## src/rtl/packet_output_arbiter.sv

```systemverilog
// Round-robin, packet-locked output arbiter: grants one input FIFO for a whole
// packet and streams its flits through a single registered valid/ready stage.
module packet_output_arbiter #(
  parameter int N_INPUTS   = 4,
  parameter int DATA_WIDTH = 32
) (
  input  logic                           clk,
  input  logic                           rst,
  input  logic [N_INPUTS-1:0]            fifo_empty,
  input  logic [N_INPUTS*DATA_WIDTH-1:0] fifo_dout,
  input  logic [N_INPUTS-1:0]            route_req,
  output logic [N_INPUTS-1:0]            fifo_rd_en,
  output logic                           out_valid,
  output logic [DATA_WIDTH-1:0]          out_data,
  input  logic                           out_ready,
  output logic [N_INPUTS-1:0]            grant,
  output logic                           busy
);

  localparam int PTR_W = $clog2(N_INPUTS);

  typedef enum logic {IDLE = 1'b0, LOCKED = 1'b1} state_t;

  state_t                  state_q, state_d;
  logic [PTR_W-1:0]        rr_ptr_q, rr_ptr_d;
  logic [PTR_W-1:0]        owner_q, owner_d;
  logic [N_INPUTS-1:0]     grant_q, grant_d;
  logic                    out_valid_q, out_valid_d;
  logic [DATA_WIDTH-1:0]   out_data_q, out_data_d;

  logic [N_INPUTS-1:0]     cand;
  logic                    win_found;
  logic [PTR_W-1:0]        win_idx;
  logic [DATA_WIDTH-1:0]   owner_flit;
  logic                    owner_empty;
  logic                    load;

  // Type field: bit 0 marks a packet start (head/single), bit 1 a packet end (tail/single).
  function automatic logic flit_starts(input logic [DATA_WIDTH-1:0] f);
    return f[DATA_WIDTH-2];
  endfunction

  function automatic logic flit_ends(input logic [DATA_WIDTH-1:0] f);
    return f[DATA_WIDTH-1];
  endfunction

  always_comb begin
    cand = '0;
    for (int i = 0; i < N_INPUTS; i++) begin
      cand[i] = ~fifo_empty[i] & route_req[i] &
                flit_starts(fifo_dout[i*DATA_WIDTH +: DATA_WIDTH]);
    end
  end

  // Two passes give the circular search starting at rr_ptr without a modulo.
  always_comb begin
    win_found = 1'b0;
    win_idx   = '0;
    for (int i = 0; i < N_INPUTS; i++) begin
      if (!win_found && cand[i] && (PTR_W'(i) >= rr_ptr_q)) begin
        win_found = 1'b1;
        win_idx   = PTR_W'(i);
      end
    end
    for (int i = 0; i < N_INPUTS; i++) begin
      if (!win_found && cand[i] && (PTR_W'(i) < rr_ptr_q)) begin
        win_found = 1'b1;
        win_idx   = PTR_W'(i);
      end
    end
  end

  always_comb begin
    owner_flit  = '0;
    owner_empty = 1'b1;
    for (int i = 0; i < N_INPUTS; i++) begin
      if (owner_q == PTR_W'(i)) begin
        owner_flit  = fifo_dout[i*DATA_WIDTH +: DATA_WIDTH];
        owner_empty = fifo_empty[i];
      end
    end
  end

  assign load = (state_q == LOCKED) & ~owner_empty & (~out_valid_q | out_ready);

  always_comb begin
    state_d     = state_q;
    rr_ptr_d    = rr_ptr_q;
    owner_d     = owner_q;
    grant_d     = grant_q;
    out_valid_d = out_valid_q;
    out_data_d  = out_data_q;
    case (state_q)
      IDLE: begin
        if (win_found) begin
          state_d = LOCKED;
          owner_d = win_idx;
          grant_d = {{(N_INPUTS-1){1'b0}}, 1'b1} << win_idx;
        end
      end
      LOCKED: begin
        if (load && flit_ends(owner_flit)) begin
          state_d  = IDLE;
          grant_d  = '0;
          rr_ptr_d = (owner_q == PTR_W'(N_INPUTS-1)) ? '0 : owner_q + 1'b1;
        end
      end
      default: state_d = IDLE;
    endcase
    // The output register drains in either state.
    if (load) begin
      out_valid_d = 1'b1;
      out_data_d  = owner_flit;
    end else if (out_ready) begin
      out_valid_d = 1'b0;
    end
  end

  always_ff @(posedge clk or posedge rst) begin
    if (rst) begin
      state_q     <= IDLE;
      rr_ptr_q    <= '0;
      owner_q     <= '0;
      grant_q     <= '0;
      out_valid_q <= 1'b0;
      out_data_q  <= '0;
    end else begin
      state_q     <= state_d;
      rr_ptr_q    <= rr_ptr_d;
      owner_q     <= owner_d;
      grant_q     <= grant_d;
      out_valid_q <= out_valid_d;
      out_data_q  <= out_data_d;
    end
  end

  // grant_q is one-hot on the owner whenever LOCKED, so it doubles as the pop mask.
  assign fifo_rd_en = load ? grant_q : '0;
  assign out_valid  = out_valid_q;
  assign out_data   = out_data_q;
  assign grant      = grant_q;
  assign busy       = (state_q == LOCKED);

endmodule

```

## config.mk

```make
export PLATFORM = ihp-sg13g2
export DESIGN_NAME = packet_output_arbiter
export DESIGN_NICKNAME = d
export VERILOG_FILES = /design/src/rtl/packet_output_arbiter.sv
export SDC_FILE = /design/constraint.sdc
export NUM_CORES = 1
export LEC_CHECK = 0
export BUFFER_PORTS_ARGS = -buffer_cell sg13g2_buf_2
export CELL_PAD_IN_SITES_DETAIL_PLACEMENT = 0
export CELL_PAD_IN_SITES_GLOBAL_PLACEMENT = 1
export CORE_MARGIN = 20
export CORE_UTILIZATION = 38
export DETAILED_ROUTE_END_ITERATION = 6
export GPL_ROUTABILITY_DRIVEN = 0
export GPL_TIMING_DRIVEN = 0
export MAX_ROUTING_LAYER = Metal4
export PLACE_DENSITY_LB_ADDON = 0.1
export SLEW_MARGIN = 15
export SYNTH_ARGS = -nofsm -noshare
export SYNTH_HDL_FRONTEND = slang
export SYNTH_SLANG_ARGS = --single-unit
```

## constraint.sdc

```tcl
create_clock -name clk -period 2.6 [get_ports clk]
set_input_delay 0.39 -clock clk [delete_from_list [all_inputs] [get_ports clk]]
set_output_delay 0.39 -clock clk [all_outputs]
set_load 0.005 [all_outputs]
```

## ihp-sg13g2_excerpts/config.mk

```make
# Excerpt of ihp-sg13g2/config.mk
# The design's config.mk overrides what is set with ?=.
export DONT_USE_CELLS += \
sg13g2_lgcp_1 \
sg13g2_sighold \
sg13g2_slgcp_1 \
sg13g2_dfrbp_2
export MIN_ROUTING_LAYER    ?= Metal2
export MAX_ROUTING_LAYER    ?= Metal5
```

## ihp-sg13g2_excerpts/tech.lef

```lef
# Excerpt of ihp-sg13g2/lef/sg13g2_tech.lef
LAYER Metal1
  TYPE ROUTING ;
  DIRECTION HORIZONTAL ;
  PITCH 0.42 ;
  WIDTH 0.16 ;
END Metal1
LAYER Metal2
  TYPE ROUTING ;
  DIRECTION VERTICAL ;
  PITCH 0.48 ;
  WIDTH 0.20 ;
END Metal2
LAYER Metal3
  TYPE ROUTING ;
  DIRECTION HORIZONTAL ;
  PITCH 0.42 ;
  WIDTH 0.20 ;
END Metal3
LAYER Metal4
  TYPE ROUTING ;
  DIRECTION VERTICAL ;
  PITCH 0.48 ;
  WIDTH 0.20 ;
END Metal4
LAYER Metal5
  TYPE ROUTING ;
  DIRECTION HORIZONTAL ;
  PITCH 0.42 ;
  WIDTH 0.20 ;
END Metal5
# Excerpt of ihp-sg13g2/lef/sg13g2_stdcell.lef
SITE CoreSite
  CLASS CORE ;
  SIZE 0.48 BY 3.78 ;
END CoreSite
```

## ihp-sg13g2_excerpts/setRC.tcl

```tcl
# Excerpt of ihp-sg13g2/setRC.tcl
# kohm/um and pF/um, for estimates until the routed wires are extracted.
set_layer_rc -layer Metal2 -resistance 2.53519E-03 -capacitance 1.69121E-04
set_layer_rc -layer Metal3 -resistance 1.54329E-03 -capacitance 1.82832E-04
set_layer_rc -layer Metal4 -resistance 6.31424E-04 -capacitance 1.66454E-04
set_layer_rc -layer Metal5 -resistance 6.84051E-04 -capacitance 8.57431E-05
set_wire_rc -signal -resistance 2.07259E-03 -capacitance 1.73072E-04
set_wire_rc -clock -resistance 2.48603E-03 -capacitance 1.44812E-04
```

## ihp-sg13g2_excerpts/cells.lib

```liberty
/* Excerpt of the cell library that the flow read, with its values unchanged. Cells: for some kinds
   of gate, the type with the most instances after synthesis of run 1. It also covers part of the
   worst setup path after layout of run 1. Delay tables are given for some arcs of that path, cut to
   the rows and columns near its slews and loads. Where several tables fit an arc's edges, the
   slowest sets its delay; tables that set no delay on this path are left out. The other tables are
   samples, cut to their first index points. Other cells, attributes and tables are omitted. */
/* ihp-sg13g2/lib/sg13g2_stdcell_typ_1p20V_25C.lib */
library (sg13g2_stdcell_typ_1p20V_25C) {
  delay_model : table_lookup;
  capacitive_load_unit (1,pf);
  leakage_power_unit : "1pW";
  time_unit : "1ns";
  voltage_unit : "1V";
  input_threshold_pct_fall : 50;
  input_threshold_pct_rise : 50;
  nom_temperature : 25;
  nom_voltage : 1.2;
  output_threshold_pct_fall : 50;
  output_threshold_pct_rise : 50;
  slew_lower_threshold_pct_fall : 20;
  slew_lower_threshold_pct_rise : 20;
  slew_upper_threshold_pct_fall : 80;
  slew_upper_threshold_pct_rise : 80;
  operating_conditions (sg13g2_stdcell_typ_1p20V_25C) {
    process : 1;
    temperature : 25;
    voltage : 1.2;
  }
  lu_table_template (TIMING_DELAY_7x7ds1) {
    variable_1 : input_net_transition;
    variable_2 : total_output_net_capacitance;
  }
  power_lut_template (passive_POWER_7x1ds1) {
    variable_1 : input_transition_time;
  }
  cell (sg13g2_and2_1) {
    area : 9.072;
    pin (X) {
      direction : "output";
      function : "(A*B)";
      timing () {
        related_pin : "B";
        timing_sense : positive_unate;
        timing_type : combinational;
        cell_rise (TIMING_DELAY_7x7ds1) {
          index_1 ("0.0966, 0.174");
          index_2 ("0.001, 0.0234");
          values ( \
            "0.101782, 0.171414", \
            "0.12286, 0.19369" \
          );
        }
      }
    }
    pin (A) {
      direction : "input";
      capacitance : 0.00254256;
    }
    pin (B) {
      direction : "input";
      capacitance : 0.00253612;
    }
  }
  cell (sg13g2_buf_2) {
    area : 9.072;
    pin (X) {
      direction : "output";
      function : "A";
      timing () {
        related_pin : "A";
        timing_sense : positive_unate;
        timing_type : combinational;
        cell_rise (TIMING_DELAY_7x7ds1) {
          index_1 ("0.0186, 0.0966");
          index_2 ("0.001, 0.0468, 0.078, 0.1296");
          values ( \
            "0.0560683, 0.126202, 0.169967, 0.241918", \
            "0.0935084, 0.164723, 0.20844, 0.280341" \
          );
        }
      }
    }
    pin (A) {
      direction : "input";
      capacitance : 0.00261926;
    }
  }
  cell (sg13g2_buf_4) {
    area : 14.5152;
    pin (X) {
      direction : "output";
      function : "A";
      timing () {
        related_pin : "A";
        timing_sense : positive_unate;
        timing_type : combinational;
        cell_rise (TIMING_DELAY_7x7ds1) {
          index_1 ("0.0966, 0.174, 0.3294");
          index_2 ("0.001, 0.0936");
          values ( \
            "0.112562, 0.189354", \
            "0.142069, 0.221334", \
            "0.186016, 0.270647" \
          );
        }
      }
    }
    pin (A) {
      direction : "input";
      capacitance : 0.00370215;
    }
  }
  cell (sg13g2_buf_8) {
    area : 23.5872;
    pin (X) {
      direction : "output";
      function : "A";
      timing () {
        related_pin : "A";
        timing_sense : positive_unate;
        timing_type : combinational;
        cell_rise (TIMING_DELAY_7x7ds1) {
          index_1 ("0.0186, 0.0966, 0.174");
          index_2 ("0.001, 0.1872");
          values ( \
            "0.0558704, 0.128711", \
            "0.0936785, 0.167695", \
            "0.118276, 0.194256" \
          );
        }
      }
    }
    pin (A) {
      direction : "input";
      capacitance : 0.00856578;
    }
  }
  cell (sg13g2_dfrbpq_1) {
    area : 48.9888;
    cell_leakage_power : 510.516;
    pin (Q) {
      direction : "output";
      function : "IQ";
      timing () {
        related_pin : "CLK";
        timing_sense : non_unate;
        timing_type : rising_edge;
        cell_rise (TIMING_DELAY_7x7ds1) {
          index_1 ("0.0186, 0.0966");
          index_2 ("0.001, 0.0234");
          values ( \
            "0.156312, 0.221556", \
            "0.193883, 0.259702" \
          );
        }
      }
    }
    pin (CLK) {
      direction : "input";
      capacitance : 0.00276968;
      internal_power () {
        rise_power (passive_POWER_7x1ds1) {
          index_1 ("0.0186, 0.0966");
          values ( \
            "0.0110468, 0.0106605" \
          );
        }
      }
    }
    pin (D) {
      direction : "input";
      capacitance : 0.00141962;
    }
    pin (RESET_B) {
      direction : "input";
      capacitance : 0.00508666;
    }
    ff (IQ,IQN) {
      clear : "RESET_B'";
      clocked_on : "CLK";
      next_state : "D";
    }
  }
  cell (sg13g2_mux4_1) {
    area : 38.1024;
    cell_leakage_power : 464.975;
    pin (X) {
      direction : "output";
      function : "(A0*(!S0*!S1))+(A1*(S0*!S1))+(A2*(!S0*S1))+(A3*(S0*S1))";
      timing () {
        related_pin : "S0";
        timing_sense : negative_unate;
        timing_type : combinational;
        when : "(A2 * !A3 * S1)";
        cell_fall (TIMING_DELAY_7x7ds1) {
          index_1 ("0.0966, 0.174, 0.3294");
          index_2 ("0.001, 0.0234");
          values ( \
            "0.234428, 0.315231", \
            "0.259685, 0.3404", \
            "0.296848, 0.377372" \
          );
        }
      }
    }
    pin (A0) {
      direction : "input";
      capacitance : 0.0027824;
    }
    pin (A1) {
      direction : "input";
      capacitance : 0.00275974;
    }
    pin (A2) {
      direction : "input";
      capacitance : 0.00278105;
    }
    pin (A3) {
      direction : "input";
      capacitance : 0.00284281;
    }
    pin (S0) {
      direction : "input";
      capacitance : 0.00824878;
    }
    pin (S1) {
      direction : "input";
      capacitance : 0.00501805;
    }
  }
  cell (sg13g2_nor3_2) {
    area : 16.3296;
    pin (Y) {
      direction : "output";
      function : "!(A+B+C)";
      timing () {
        related_pin : "B";
        timing_sense : negative_unate;
        timing_type : combinational;
        cell_rise (TIMING_DELAY_7x7ds1) {
          index_1 ("0.0186, 0.0966, 0.174");
          index_2 ("0.001, 0.0468");
          values ( \
            "0.0646975, 0.269395", \
            "0.0892436, 0.298488", \
            "0.103805, 0.324675" \
          );
        }
      }
    }
    pin (A) {
      direction : "input";
      capacitance : 0.00575969;
    }
    pin (B) {
      direction : "input";
      capacitance : 0.0057518;
    }
    pin (C) {
      direction : "input";
      capacitance : 0.00557185;
    }
  }
  cell (sg13g2_o21ai_1) {
    area : 9.072;
    cell_leakage_power : 126.64;
    pin (Y) {
      direction : "output";
      function : "!((A1+A2)*B1)";
    }
    pin (A1) {
      direction : "input";
      capacitance : 0.00337155;
    }
    pin (A2) {
      direction : "input";
      capacitance : 0.0033406;
    }
    pin (B1) {
      direction : "input";
      capacitance : 0.00320963;
    }
  }
}
```

Word level (Yosys, flattened, before mapping)
Index checks and enable logic that the tools add are counted.
Storage, ports and cells
  flip-flop bits (word level): 42
  memories kept: 0
  bits of input ports: 139
  logic and storage cells: 92
  RAM bits: 0
  memory bits (read-only): 0
  latch bits: 0
  output and inout bits: 42
Cells by class
  add/sub/neg operators: 1
  reduce and logical (&&, ||, !) cells: 24
  mux-type cells: 31
  bitwise logic cells: 18
  div/mod/pow operators: 0
  shift-type cells: 1
  equal/unequal tests: 5
  $mul: 0
  $lt $le $gt $ge: 6
Operators by type and width (count)
  $mux 32: 4
  $mux 1: 16
  $logic_and 1x1->1: 13
  $mux 2: 6
  $mux 4: 3
  $and 1x1->1: 10
  $pmux 4 s2: 1
  $not 1->1: 7
  $logic_not 1->1: 6
  $reduce_and 2->1: 3
  $eq 2x2->1 const B: 2
  $ge 1x2->1 const A: 2
  $lt 1x2->1 const A: 2
  $shl 1x2->4 const A: 1
  $add 2x1->2 const B: 1
  $eq 2x1->1 const B: 1
  $ge 2x2->1 const A: 1
  $logic_not 2->1: 1
  $lt 2x2->1 const A: 1
  $ne 2x1->1 const B: 1
  $ne 2x2->1 const B: 1
  $pmux 1 s2: 1
  $reduce_bool 2->1: 1
  $or 1x1->1: 1

Logic depth before layout (Yosys ltp)
Gate-level depths: netlist of run 1.
  depth after elaboration: 31
  depth in mapped cells: 6
  mapped depth without buffers: 5

Least setup slack after synthesis of run 1
OpenSTA, ideal clock, no wires.
  path kind: input to output
  start point: input fifo_empty[3]
  end point: output fifo_rd_en[0]
  stages: 5
  arrival: 1.070 ns
  required time: 2.210 ns
  path buffers: 2
  slack: 1.140 ns
  cell sequence: mux4_1 > nor3_2 > buf_4 > buf_4 > and2_1
On the way
  longest elaborated chain between the ends: 5
RTL lines
  start, declared: line 9  | input logic [N_INPUTS-1:0] fifo_empty,
  $mux 1: line 77  | if (owner_q == PTR_W'(i)) begin
  $not 1->1: line 84  | assign load = (state_q == LOCKED) & ~owner_empty & (~out_valid_q | out_ready);
  $and 1x1->1 (2 in series): line 84
  $mux 4: line 138  | assign fifo_rd_en = load ? grant_q : '0;
  end, declared: line 12  | output logic [N_INPUTS-1:0] fifo_rd_en,
No other way between the ends.

Final worst setup path of run 1
  start point: register owner_q[0]
  end point: output fifo_rd_en[0]
On the way
  longest elaborated chain between the ends: 9
  elaborated cells on any way between the ends: 12
  classes of those cells: eq/ne: 3; mux: 5; bitwise: 3; reduce/logical: 1
RTL lines
  start, declared: line 26  | logic [PTR_W-1:0] owner_q, owner_d;
  start signal, assigned: line 130  | owner_q <= owner_d;
  $logic_not 2->1: line 77
  $mux 1 (3 in series): line 77
  $mux 1 *: line 77
  $not 1->1 *: line 84
  $and 1x1->1 * (2 in series): line 84
  $mux 4 *: line 138
Every way passes the cells marked *; elsewhere a longest branch is shown, timed or not.

Use of the excerpt's cells after synthesis of run 1
Instances and area
  dfrbpq_1: count 42, area of all instances 2057.5 µm²
  mux4_1: count 33, area of all instances 1257.4 µm²
  o21ai_1: count 10, area of all instances 90.7 µm²
  and2_1: count 5, area of all instances 45.4 µm²
  buf_8: count 3, area of all instances 70.8 µm²
  buf_4: count 2, area of all instances 29.0 µm²
  buf_2: count 2, area of all instances 18.1 µm²
  nor3_2: count 1, area of all instances 16.3 µm²
  other types (19): count 85, area of all instances 1041.5 µm²
  all cells: count 183, area of all instances 4626.7 µm²

Worst setup path after layout of run 1, arc by arc
With extracted wires. A load is pins plus wire; the timer also models wire resistance, so a delay can differ from the table's value at that load.
Start of the path
  path kind: register to output
  launch clock arrival: 0.2324 ns
Arcs
  dfrbpq_1: pins CLK to Q, edge in and out rise to rise, input wire delay 0.0000 ns, slew at the input 0.0486 ns, load capacitance 0.0090 pF, cell delay 0.1942 ns, output arrival 0.4266 ns
  buf_8: pins A to X, edge in and out rise to rise, input wire delay 0.0000 ns, slew at the input 0.0464 ns, load capacitance 0.0096 pF, cell delay 0.0727 ns, output arrival 0.4994 ns
  buf_2: pins A to X, edge in and out rise to rise, input wire delay 0.0000 ns, slew at the input 0.0197 ns, load capacitance 0.0838 pF, cell delay 0.1771 ns, output arrival 0.6765 ns
  mux4_1: pins S0 to X, edge in and out rise to fall, input wire delay 0.0021 ns, slew at the input 0.1763 ns, load capacitance 0.0093 pF, cell delay 0.2901 ns, output arrival 0.9686 ns
  nor3_2: pins B to Y, edge in and out fall to rise, input wire delay 0.0001 ns, slew at the input 0.0575 ns, load capacitance 0.0114 pF, cell delay 0.1239 ns, output arrival 1.0927 ns
  buf_4: pins A to X, edge in and out rise to rise, input wire delay 0.0001 ns, slew at the input 0.1068 ns, load capacitance 0.0192 pF, cell delay 0.1316 ns, output arrival 1.2243 ns
  buf_1: pins A to X, edge in and out rise to rise, input wire delay 0.0002 ns, slew at the input 0.0388 ns, load capacitance 0.0670 pF, cell delay 0.2452 ns, output arrival 1.4697 ns
  buf_4: pins A to X, edge in and out rise to rise, input wire delay 0.0006 ns, slew at the input 0.2764 ns, load capacitance 0.0181 pF, cell delay 0.1862 ns, output arrival 1.6565 ns
  buf_1: pins A to X, edge in and out rise to rise, input wire delay 0.0001 ns, slew at the input 0.0460 ns, load capacitance 0.0404 pF, cell delay 0.1741 ns, output arrival 1.8307 ns
  and2_1: pins B to X, edge in and out rise to rise, input wire delay 0.0008 ns, slew at the input 0.1697 ns, load capacitance 0.0033 pF, cell delay 0.1289 ns, output arrival 1.9603 ns
  buf_2: pins A to X, edge in and out rise to rise, input wire delay 0.0000 ns, slew at the input 0.0306 ns, load capacitance 0.0102 pF, cell delay 0.0760 ns, output arrival 2.0363 ns
End of the path
  arrival: 2.0365 ns
  required time: 2.2100 ns
  slack: 0.1735 ns

==> results of run 1 <==
==> Yosys cell counts (all sizes together) (3+ instances only) <==
master and count:
nor2 4, dfrbpq 42, nor2b 3, a221oi 3, nor3 4, o21ai 10
and2 5, buf 14, inv 10, nand2 8, mux4 33, a21oi 3
nand3b 4, mux2 32
==> kinds of logic (layout without fill, tap and decap cells) <==
logic type      after synthesis  after routing  share of synthesized area (%)
mux                          65             65                           39.7
compound gates               17             17                           3.76
flops                        42             42                           44.5
buf+inv                      24            238                           4.82
xor+xnor                      1              1                          0.314
simple gates                 34             34                           6.90
==> per-stage QoR <==
stage / worst slack [ns] / hold slack, ns
5_1_grt: 0.00105 / 0.315
3_5_place_dp: 0.235 / 0.293
4_1_cts: 0.121 / 0.306
2_1_floorplan: 1.14 / 0.284
3_3_place_gp: 0.914 / 0.290
6_report: 0.174 / 0.302
==> sequential cells by signal, indices dropped and copies added (netlist names) <==
register	flops
out_valid	1
grant	4
rr_ptr_q	2
owner_q	2
busy	1
out_data	32
==> critical path, stage by stage, from the launching register on <==
cell,delay [ns]
sg13g2_dfrbpq_1,0.19
sg13g2_buf_8,0.07
sg13g2_buf_2,0.18
sg13g2_mux4_1,0.29
sg13g2_nor3_2,0.12
sg13g2_buf_4,0.13
sg13g2_buf_1,0.25
sg13g2_buf_4,0.19
sg13g2_buf_1,0.17
sg13g2_and2_1,0.13
sg13g2_buf_2,0.08
==> layout by cell type, fill, tap and decap left out, drive strengths merged <==
cell	count
nand2	8
a21oi	3
mux4	33
a21o	1
nor2	4
nand2b	1
inv	16
a221oi	3
or2	1
buf	222
dfrbpq	42
nand3	1
mux2	32
nor3	4
and2	5
xor2	1
nor4	1
o21ai	10
and3	1
nor2b	3
nand3b	4
nand4	1
==> power by group <==
part           internal, mW  total [mW]  switching (mW)
Combinational         0.963        1.52           0.556
Clock                 0.134       0.286           0.152
Sequential             1.33        1.44           0.114
==> worst max path at each step <==
| stage | slack [ns] | startpoint | cells after the start | end |
|---|---|---|---|---|
| 4_1_cts | 0.12 | owner_q[0] | 10 | fifo_rd_en[0] |
| 6_report | 0.17 | owner_q[0] | 10 | fifo_rd_en[0] |
| 2_1_floorplan | 1.14 | fifo_empty[3] | 5 | fifo_rd_en[0] |
| 5_1_grt | 0.001 | owner_q[0] | 10 | fifo_rd_en[2] |
| 3_5_place_dp | 0.24 | owner_q[0] | 10 | fifo_rd_en[1] |
| 3_3_place_gp | 0.91 | rst | 2 | out_data[1] |
==> cell type report <==
type	instances	area, sq um
Inverter	10	54.4
Clock buffer	9	131
Buffer	14	169
Timing Repair Buffer	199	1770
Fill cell	649	5070
Clock inverter	6	32.7
Multi-Input combinational cell	117	2350
Sequential cell	42	2060
==> routing by layer <==
metal   up-vias  GRT usage, %  share of wire (%)
Metal1     1192             -                  -
Metal2     1034          20.0                 54
Metal3        2          13.2                 46
Metal4        0             0             0.0073
Metal5        -             -                  0
==> results_dict.tcl, run 1 <==
set metrics [dict create \
    firstDrtPassIters 4 \
    outcome "completed" \
    postRouteWirelength_mm 13.7 \
    portBuffers 180 \
    drt_first_iter_violations 78 \
    clkTransAtPathRegs_ns 0.05 \
    cts.repair_timing.setup_buffer_count 0 \
    slew_violations 0 \
    chipWidth_microns 150 \
    critical_path.reg2reg.startpoint "owner_q[0]" \
    max_cap_viol_count 0 \
    drv_fanout 0 \
    ff2ff_path_depth 9 \
    finalCoreUtilization_pct 56.4 \
    start_util_pct 39.8 \
    antennaDiodeCount 0 \
    syn-instance-count 183 \
    area_delta_synth_final_pct 41.8 \
    hold_start "grant[2]" \
    fp.dieArea_sq_um 22600 \
    floorplan.core_area_sq_um 11600 \
    grt_pass1_vias 2570 \
    fmax_mhz 412 \
    timing.reg2reg.setup_slack_ns 0.65 \
    die-height_microns 150 \
    netlist_area_sq_um 4630 \
    power.leakage_nw 361 \
    tap-cell-count 0 \
    cts_buf_count 9 \
    h-tree-depth 3 \
    wire_length_on_metal2_mm 7.47 \
    avgSynthCellArea_sq_um 25.3 \
    cell_depth_of_the_worst_hold_path 2 \
    cts-root-buf "sg13g2_buf_4" \
    cp_max_fo 8 \
    layout.cells.non_filler 397 \
    metal4_wirelength_microns 1 \
    slew-limit-headroom_pct 84.0 \
    cts_hold_buf 0 \
    critical_setup_path_class "reg2out" \
    finalInstanceArea_sq_um 6560 \
    clockBufferDepth 2 \
    synthDominantAreaCellType "sg13g2_dfrbpq_1" \
    power.density_nw_per_um2 494 \
    setup_tns_ns 0 \
    via_to_cell_ratio 5.61 \
    dominant_cells_by_area_after_synthesis "sg13g2_dfrbpq_1 44%, sg13g2_mux4_1 27%, sg13g2_mux2_1 13%, sg13g2_o21ai_1 2.0%, sg13g2_buf_8 1.5%" \
    grt_start_max_net_pins 9 \
    fraction_of_layout_instances_using_a_drive_strength_above_1_pct 50.1 \
    grt.overflow.total 0 \
    ios 181 \
    ys_warnings 1 \
    largest_voltage_drop_on_the_vdd_net_mv 3.63 \
    drt.antenna.violating_nets 0 \
    wire_length_of_the_first_global_routing_pass_mm 19.3 \
    insertion_delay_ns 0.23 \
    net_count_final 532 \
    tritoncts "done" \
    hold_path.class "reg2reg" \
    placed_cell_areas_sq_um 6400 \
    worst-slew-pin-transition_ns 0.402 \
    ys_dominant_reg_cell "sg13g2_dfrbpq_1" \
    yosys.area.top_type_share_pct 44.5 \
    hold_violations_final 0 \
    syn-num-nets 322 \
    antenna_found_initial 0 \
    rsz_0062_raised_after_global_routing "false" \
    setup_viol 0 \
    fin_crit_share_pct 93.3 \
    crit_required_ns 2.21 \
    setup.worst_path.end_class "output port" \
    timing.hold.worst_endpoint "grant[2]" \
    routed_wire_length_per_instance_microns 34.6 \
    yosysUniqueCellTypes 27 \
    post-dp-hpwl_mm 11.8 \
    critical_path.startpoint_type "flop" \
    synthesized_flop_and_latch_total 42 \
    row_count 28 \
    remaining_drc_errors 0 \
    max_clock_skew_ns 0.00726 \
    routed-via-count 2228 \
    placed_cells 382 \
    cts_repair_resize_count 1 \
    dr_wl_metal3_mm 6.26 \
    clock-sinks 42 \
    arrival_ns 2.04 \
    reg2reg_to "out_data[18]" \
    report.power.total_mw 3.25 \
    grt_usage_pct 11.2 \
    synth-seq-area-share_pct 44.5 \
    fin_crit_ns 2.43 \
]
(Power assumes the default switching activity.)
==> run 2, diff against run 1 <==
- CORE_ASPECT_RATIO: unset -> 0.9
- MAX_ROUTING_LAYER: Metal4 -> unset
==> run 2 against run 1 <==
Combinational power is essentially flat. Sequential power about the same. Clock-buffer cell count unchanged. Core utilization increased by 1.3 points. Worst hold slack got worse by 0.00063 ns. Clock power shrank 3%. Global-route usage fell by 3.4 points. Largest cell class unchanged. Routed wire length down 3.0%. Sequential cell count is the same. Highest routed layer unchanged.
==> results_dict.tcl, run 2 (synthesis gave the netlist of run 1 again) <==
set metrics [dict create \
    outcome "completed" \
    fmax_mhz 416 \
    timing.reg2reg.setup_slack_ns 0.68 \
    antenna_found_initial 0 \
    slew-limit-headroom_pct 84.0 \
    hold_path.class "reg2reg" \
    slew_violations 0 \
    worstPathCellList "buf_8, buf_2, mux4_1, nor3_2, buf_4, buf_1, buf_4, buf_1, and2_1, buf_2" \
    reg2reg_to "out_data[19]" \
    routed-via-count 2197 \
    grt_pass1_vias 2496 \
    drt.antenna.violating_nets 0 \
    largest_register_ffs 32 \
    timing.hold.worst_endpoint "out_data[31]" \
    most-common-layout-cells "183 x sg13g2_buf_2, 42 x sg13g2_dfrbpq_1, 33 x sg13g2_mux4_1" \
    cts-root-buf "sg13g2_buf_4" \
    area_delta_synth_final_pct 41.8 \
    critical_path.startpoint_type "flop" \
    final_common_cell "sg13g2_buf_2" \
    tritoncts "done" \
    power.leakage_nw 344 \
    die-height_microns 145 \
    drt_first_iter_violations 79 \
    drv_fanout 0 \
    cp_max_fo 8 \
    ios 181 \
    ff2ff_path_depth 9 \
    highest_layer "Metal4" \
    cts.repair_timing.setup_buffer_count 0 \
    clockBufferDepth 2 \
    antennaDiodeCount 0 \
    cts_buf_count 9 \
    fin_crit_ns 2.41 \
    routed_wire_length_per_instance_microns 33.5 \
    wire_length_of_the_first_global_routing_pass_mm 19.1 \
    net_count_final 532 \
    critical_setup_path_class "reg2out" \
    portBuffers 180 \
    insertion_delay_ns 0.23 \
    worst_path_max_delay_cell "sg13g2_mux4_1" \
    max_clock_skew_ns 0.00273 \
    arrival_ns 2.02 \
    fin_crit_share_pct 92.5 \
    setup_tns_ns 0 \
    cts_hold_buf 0 \
    post-dp-hpwl_mm 11.6 \
    multi_input_comb_area_sq_um 2350 \
    start_util_pct 40.7 \
    fraction_of_layout_instances_using_a_drive_strength_above_1_pct 50.1 \
    layout.cells.non_filler 397 \
    fill_cells 629 \
    clock-sinks 42 \
    postRouteWirelength_mm 13.3 \
    chipWidth_microns 156 \
    grt_usage_pct 7.85 \
    remaining_drc_errors 0 \
    max_cap_viol_count 0 \
    metal4_wirelength_microns 47 \
    setup.worst_path.end_class "output port" \
    grt.overflow.total 0 \
    crit_required_ns 2.21 \
    power.density_nw_per_um2 491 \
    final-seq-area_sq_um 2060 \
    critical_path.reg2reg.startpoint "owner_q[0]" \
    cell_depth_of_the_worst_hold_path 2 \
    hold_start "out_data[31]" \
    fp.dieArea_sq_um 22600 \
    placed_cells 382 \
    floorplan.core_area_sq_um 11400 \
    rsz_0062_raised_after_global_routing "false" \
    hold_violations_final 0 \
    wire_length_on_metal2_mm 7.53 \
    report.power.total_mw 3.22 \
    worst-slew-pin-transition_ns 0.400 \
    dr_wl_metal3_mm 5.74 \
    crit_path_max_incr_delay_ns 0.28 \
    firstDrtPassIters 4 \
    setup_viol 0 \
    clkTransAtPathRegs_ns 0.04 \
    cts_repair_resize_count 1 \
    grt_start_max_net_pins 9 \
    tap-cell-count 0 \
    via_to_cell_ratio 5.53 \
    largest_voltage_drop_on_the_vdd_net_mv 4.59 \
    row_count 26 \
    h-tree-depth 3 \
]
[run 2: cell counts in the layout (fill, tap and decap cells not counted)]
No cell type changed its count.
[run 2: area by class of cell]
type	instances	share of cell area (%)
inverter	10	0.829
timing repair buffer	199	27.0
sequential	42	31.4
clock buffer	9	1.99
buffer	14	2.57
clock inverter	6	0.498
multi-input combinational	117	35.7
[run 2: worst max-delay path: cells and delay by family, from the launching register on]
family / cells / cell delay [ns]
buffers and inverters: 7 / 1.05
muxes: 1 / 0.28
and+or+nand+nor: 2 / 0.25
DFF: 1 / 0.19
[run 2: layer usage]
metal / track usage [%] / up-vias
Metal1: - / 1198
Metal2: 20.1 / 983
Metal3: 12.1 / 16
Metal4: 0 / 0
Metal5: 0 / -
[run 2: worst max path at each step]
stage | startpoint | end | cells past startpoint
after CTS | owner_q[0] | fifo_rd_en[1] | 10
after global placement | rst | out_data[10] | 2
after floorplan | fifo_empty[3] | fifo_rd_en[0] | 5
final | owner_q[0] | fifo_rd_en[1] | 10
after global routing | owner_q[0] | fifo_rd_en[2] | 10
after detailed placement | owner_q[0] | fifo_rd_en[1] | 10
[run 2: through the flow]
step / setup slack (ns) / cell area [sq um] / hold slack (ns) / util, %
global placement: 0.918 / 6260 / 0.289 / 55.1
floorplan: 1.14 / 4630 / 0.284 / -
CTS: 0.123 / 6560 / 0.305 / 57.7
detailed placement: 0.246 / 6400 / 0.289 / 56.3
global route: 0.0311 / 6560 / 0.320 / 57.7
finish: 0.194 / 6560 / 0.301 / 57.7
[run 2: power by group]
group	total, mW	switching [mW]	internal (mW)
combinational	1.51	0.550	0.961
clock	0.278	0.144	0.134
sequential	1.44	0.109	1.33
total	3.22	0.802	2.42
==> run 3, diff against run 2 <==
- CORE_ASPECT_RATIO: 0.9 -> 2
==> run 3 against run 2 <==
Maximum frequency increased by 0.51%. Register-to-register slack got worse by 0.04 ns. Total power increased by 5.7%. Non-clock buffer count unchanged. Critical path depth unchanged. Largest power group unchanged. Worst hold slack improved by 0.0024 ns. Largest cell class unchanged. Highest routed layer unchanged. Sequential power about the same. Sequential cell count unchanged. Global-route usage increased by 0.89 points.
==> results_dict.tcl, run 3 (synthesis gave the netlist of run 1 again) <==
set metrics [dict create \
    row_count 40 \
    critical_path.startpoint_type "flop" \
    die-height_microns 196 \
    hold_violations_final 0 \
    antennaDiodeCount 0 \
    cp_max_fo 8 \
    area_delta_synth_final_pct 43.6 \
    metal4_wirelength_microns 372 \
    floorplan.core_area_sq_um 11800 \
    cts_repair_resize_count 1 \
    crit_path_max_incr_delay_ns 0.29 \
    grt_usage_pct 8.74 \
    final-seq-area_sq_um 2060 \
    crit_path_end "fifo_rd_en[0]" \
    cts-root-buf "sg13g2_buf_8" \
    chipWidth_microns 118 \
    fraction_of_layout_instances_using_a_drive_strength_above_1_pct 50.1 \
    largest_voltage_drop_on_the_vdd_net_mv 6.34 \
    finalCoreUtilization_pct 56.5 \
    cp_num_cells 10 \
    hold_path.class "reg2reg" \
    fin_hold_ws_ns 0.304 \
    cts.repair_timing.setup_buffer_count 0 \
    insertion_delay_ns 0.18 \
    most-common-layout-cells "183 x sg13g2_buf_2, 42 x sg13g2_dfrbpq_1, 33 x sg13g2_mux4_1" \
    finalInstanceArea_sq_um 6640 \
    critical_path.reg2reg.startpoint "owner_q[0]" \
    worst_setup_path_startpoint "owner_q[0]" \
    slew-limit-headroom_pct 83.7 \
    power.leakage_nw 363 \
    fin_crit_share_pct 92.1 \
    cts_hold_buf 0 \
    multi_input_comb_area_sq_um 2350 \
    net_count_final 532 \
    dr_wl_metal3_mm 5.75 \
    tap-cell-count 0 \
    power.density_nw_per_um2 513 \
    worst-slew-pin-transition_ns 0.410 \
    report.power.total_mw 3.41 \
    cpLargestDelayFamily "buffers and inverters" \
    start_util_pct 39.4 \
    arrival_ns 2.00 \
    fp.dieArea_sq_um 23100 \
    crit_required_ns 2.21 \
    worst_path_max_delay_cell "sg13g2_mux4_1" \
    wire_length_of_the_first_global_routing_pass_mm 20.7 \
    fmax_mhz 418 \
    drv_fanout 0 \
    firstDrtPassIters 4 \
    wire_length_on_metal2_mm 8.56 \
    setup_tns_ns 0 \
    outcome "completed" \
    ff2ff_path_depth 9 \
    timing.reg2reg.setup_slack_ns 0.64 \
    slew_violations 0 \
    tritoncts "done" \
    clkTransAtPathRegs_ns 0.03 \
    portBuffers 180 \
    via_to_cell_ratio 5.72 \
    routed-via-count 2271 \
    postRouteWirelength_mm 14.7 \
    final_common_cell "sg13g2_buf_2" \
    remaining_drc_errors 0 \
    cp_num_buf_inv 7 \
    antenna_found_initial 0 \
    largest_register_ffs 32 \
    setup.worst_path.end_class "output port" \
    fin_crit_ns 2.39 \
    grt.overflow.total 0 \
    grt_pass1_vias 2462 \
    cts_buf_count 9 \
    clockBufferDepth 2 \
    routed_wire_length_per_instance_microns 37.0 \
    clock-sinks 42 \
    fill_cells 661 \
    max_cap_viol_count 0 \
    drt_first_iter_violations 105 \
    grt_start_max_net_pins 9 \
    setup_viol 0 \
    reg2reg_to "out_data[4]" \
    post-dp-hpwl_mm 12.7 \
    h-tree-depth 3 \
    rsz_0062_raised_after_global_routing "false" \
    highest_layer "Metal4" \
    critical_setup_path_class "reg2out" \
    worstPathCellList "buf_8, buf_2, mux4_1, nor3_2, buf_4, buf_1, buf_4, buf_1, and2_1, buf_2" \
    drt.antenna.violating_nets 0 \
    placed_cell_areas_sq_um 6400 \
    ios 181 \
    max_clock_skew_ns 0.00319 \
]
[run 3: cell count changes in the layout (fill, tap and decap cells not counted)]
cell,change
sg13g2_buf_8,+9
sg13g2_buf_4,-9
[run 3: worst min-delay path by stage]
stage / cells after the start / startpoint / slack (ns) / end
2_1_floorplan: 2 / grant[2] / 0.28 / grant[2]
3_3_place_gp: 2 / out_data[31] / 0.29 / out_data[31]
3_5_place_dp: 2 / out_data[31] / 0.30 / out_data[31]
4_1_cts: 2 / out_data[31] / 0.31 / out_data[31]
5_1_grt: 1 / out_data[11] / 0.33 / out_data[11]
6_report: 2 / out_data[31] / 0.30 / out_data[31]
[run 3: area by class of cell]
type | instances | area share, %
Buffer | 14 | 2.54
Timing Repair Buffer | 199 | 26.7
Inverter | 10 | 0.819
Sequential cell | 42 | 31.0
Clock buffer | 9 | 3.19
Clock inverter | 6 | 0.492
Multi-Input combinational cell | 117 | 35.3
[run 3: per-stage QoR]
| step | std cells | worst slack (ns) |
|---|---|---|
| after floorplan | 183 | 1.14 |
| after global placement | 363 | 0.882 |
| after detailed placement | 382 | 0.200 |
| after CTS | 397 | 0.137 |
| after global routing | 397 | 0.0467 |
| final | 397 | 0.206 |
[run 3: power by group]
part	internal [mW]	total (mW)	switching (mW)
combinational	0.962	1.53	0.565
clock	0.261	0.436	0.175
sequential	1.33	1.45	0.116
total	2.55	3.41	0.857
[run 3: layer usage]
layer | vias up | global-route usage, %
Metal1 | 1203 | -
Metal2 | 1041 | 24.6
Metal3 | 27 | 11.7
Metal4 | 0 | 0.305
Metal5 | - | 0
[run 3: tightest hold or removal path, delay by kind of cell (launching register included)]
family / cells / cell delay, ns
compound gates: 1 / 0.06
buf+inv: 1 / 0.03
flops: 1 / 0.17
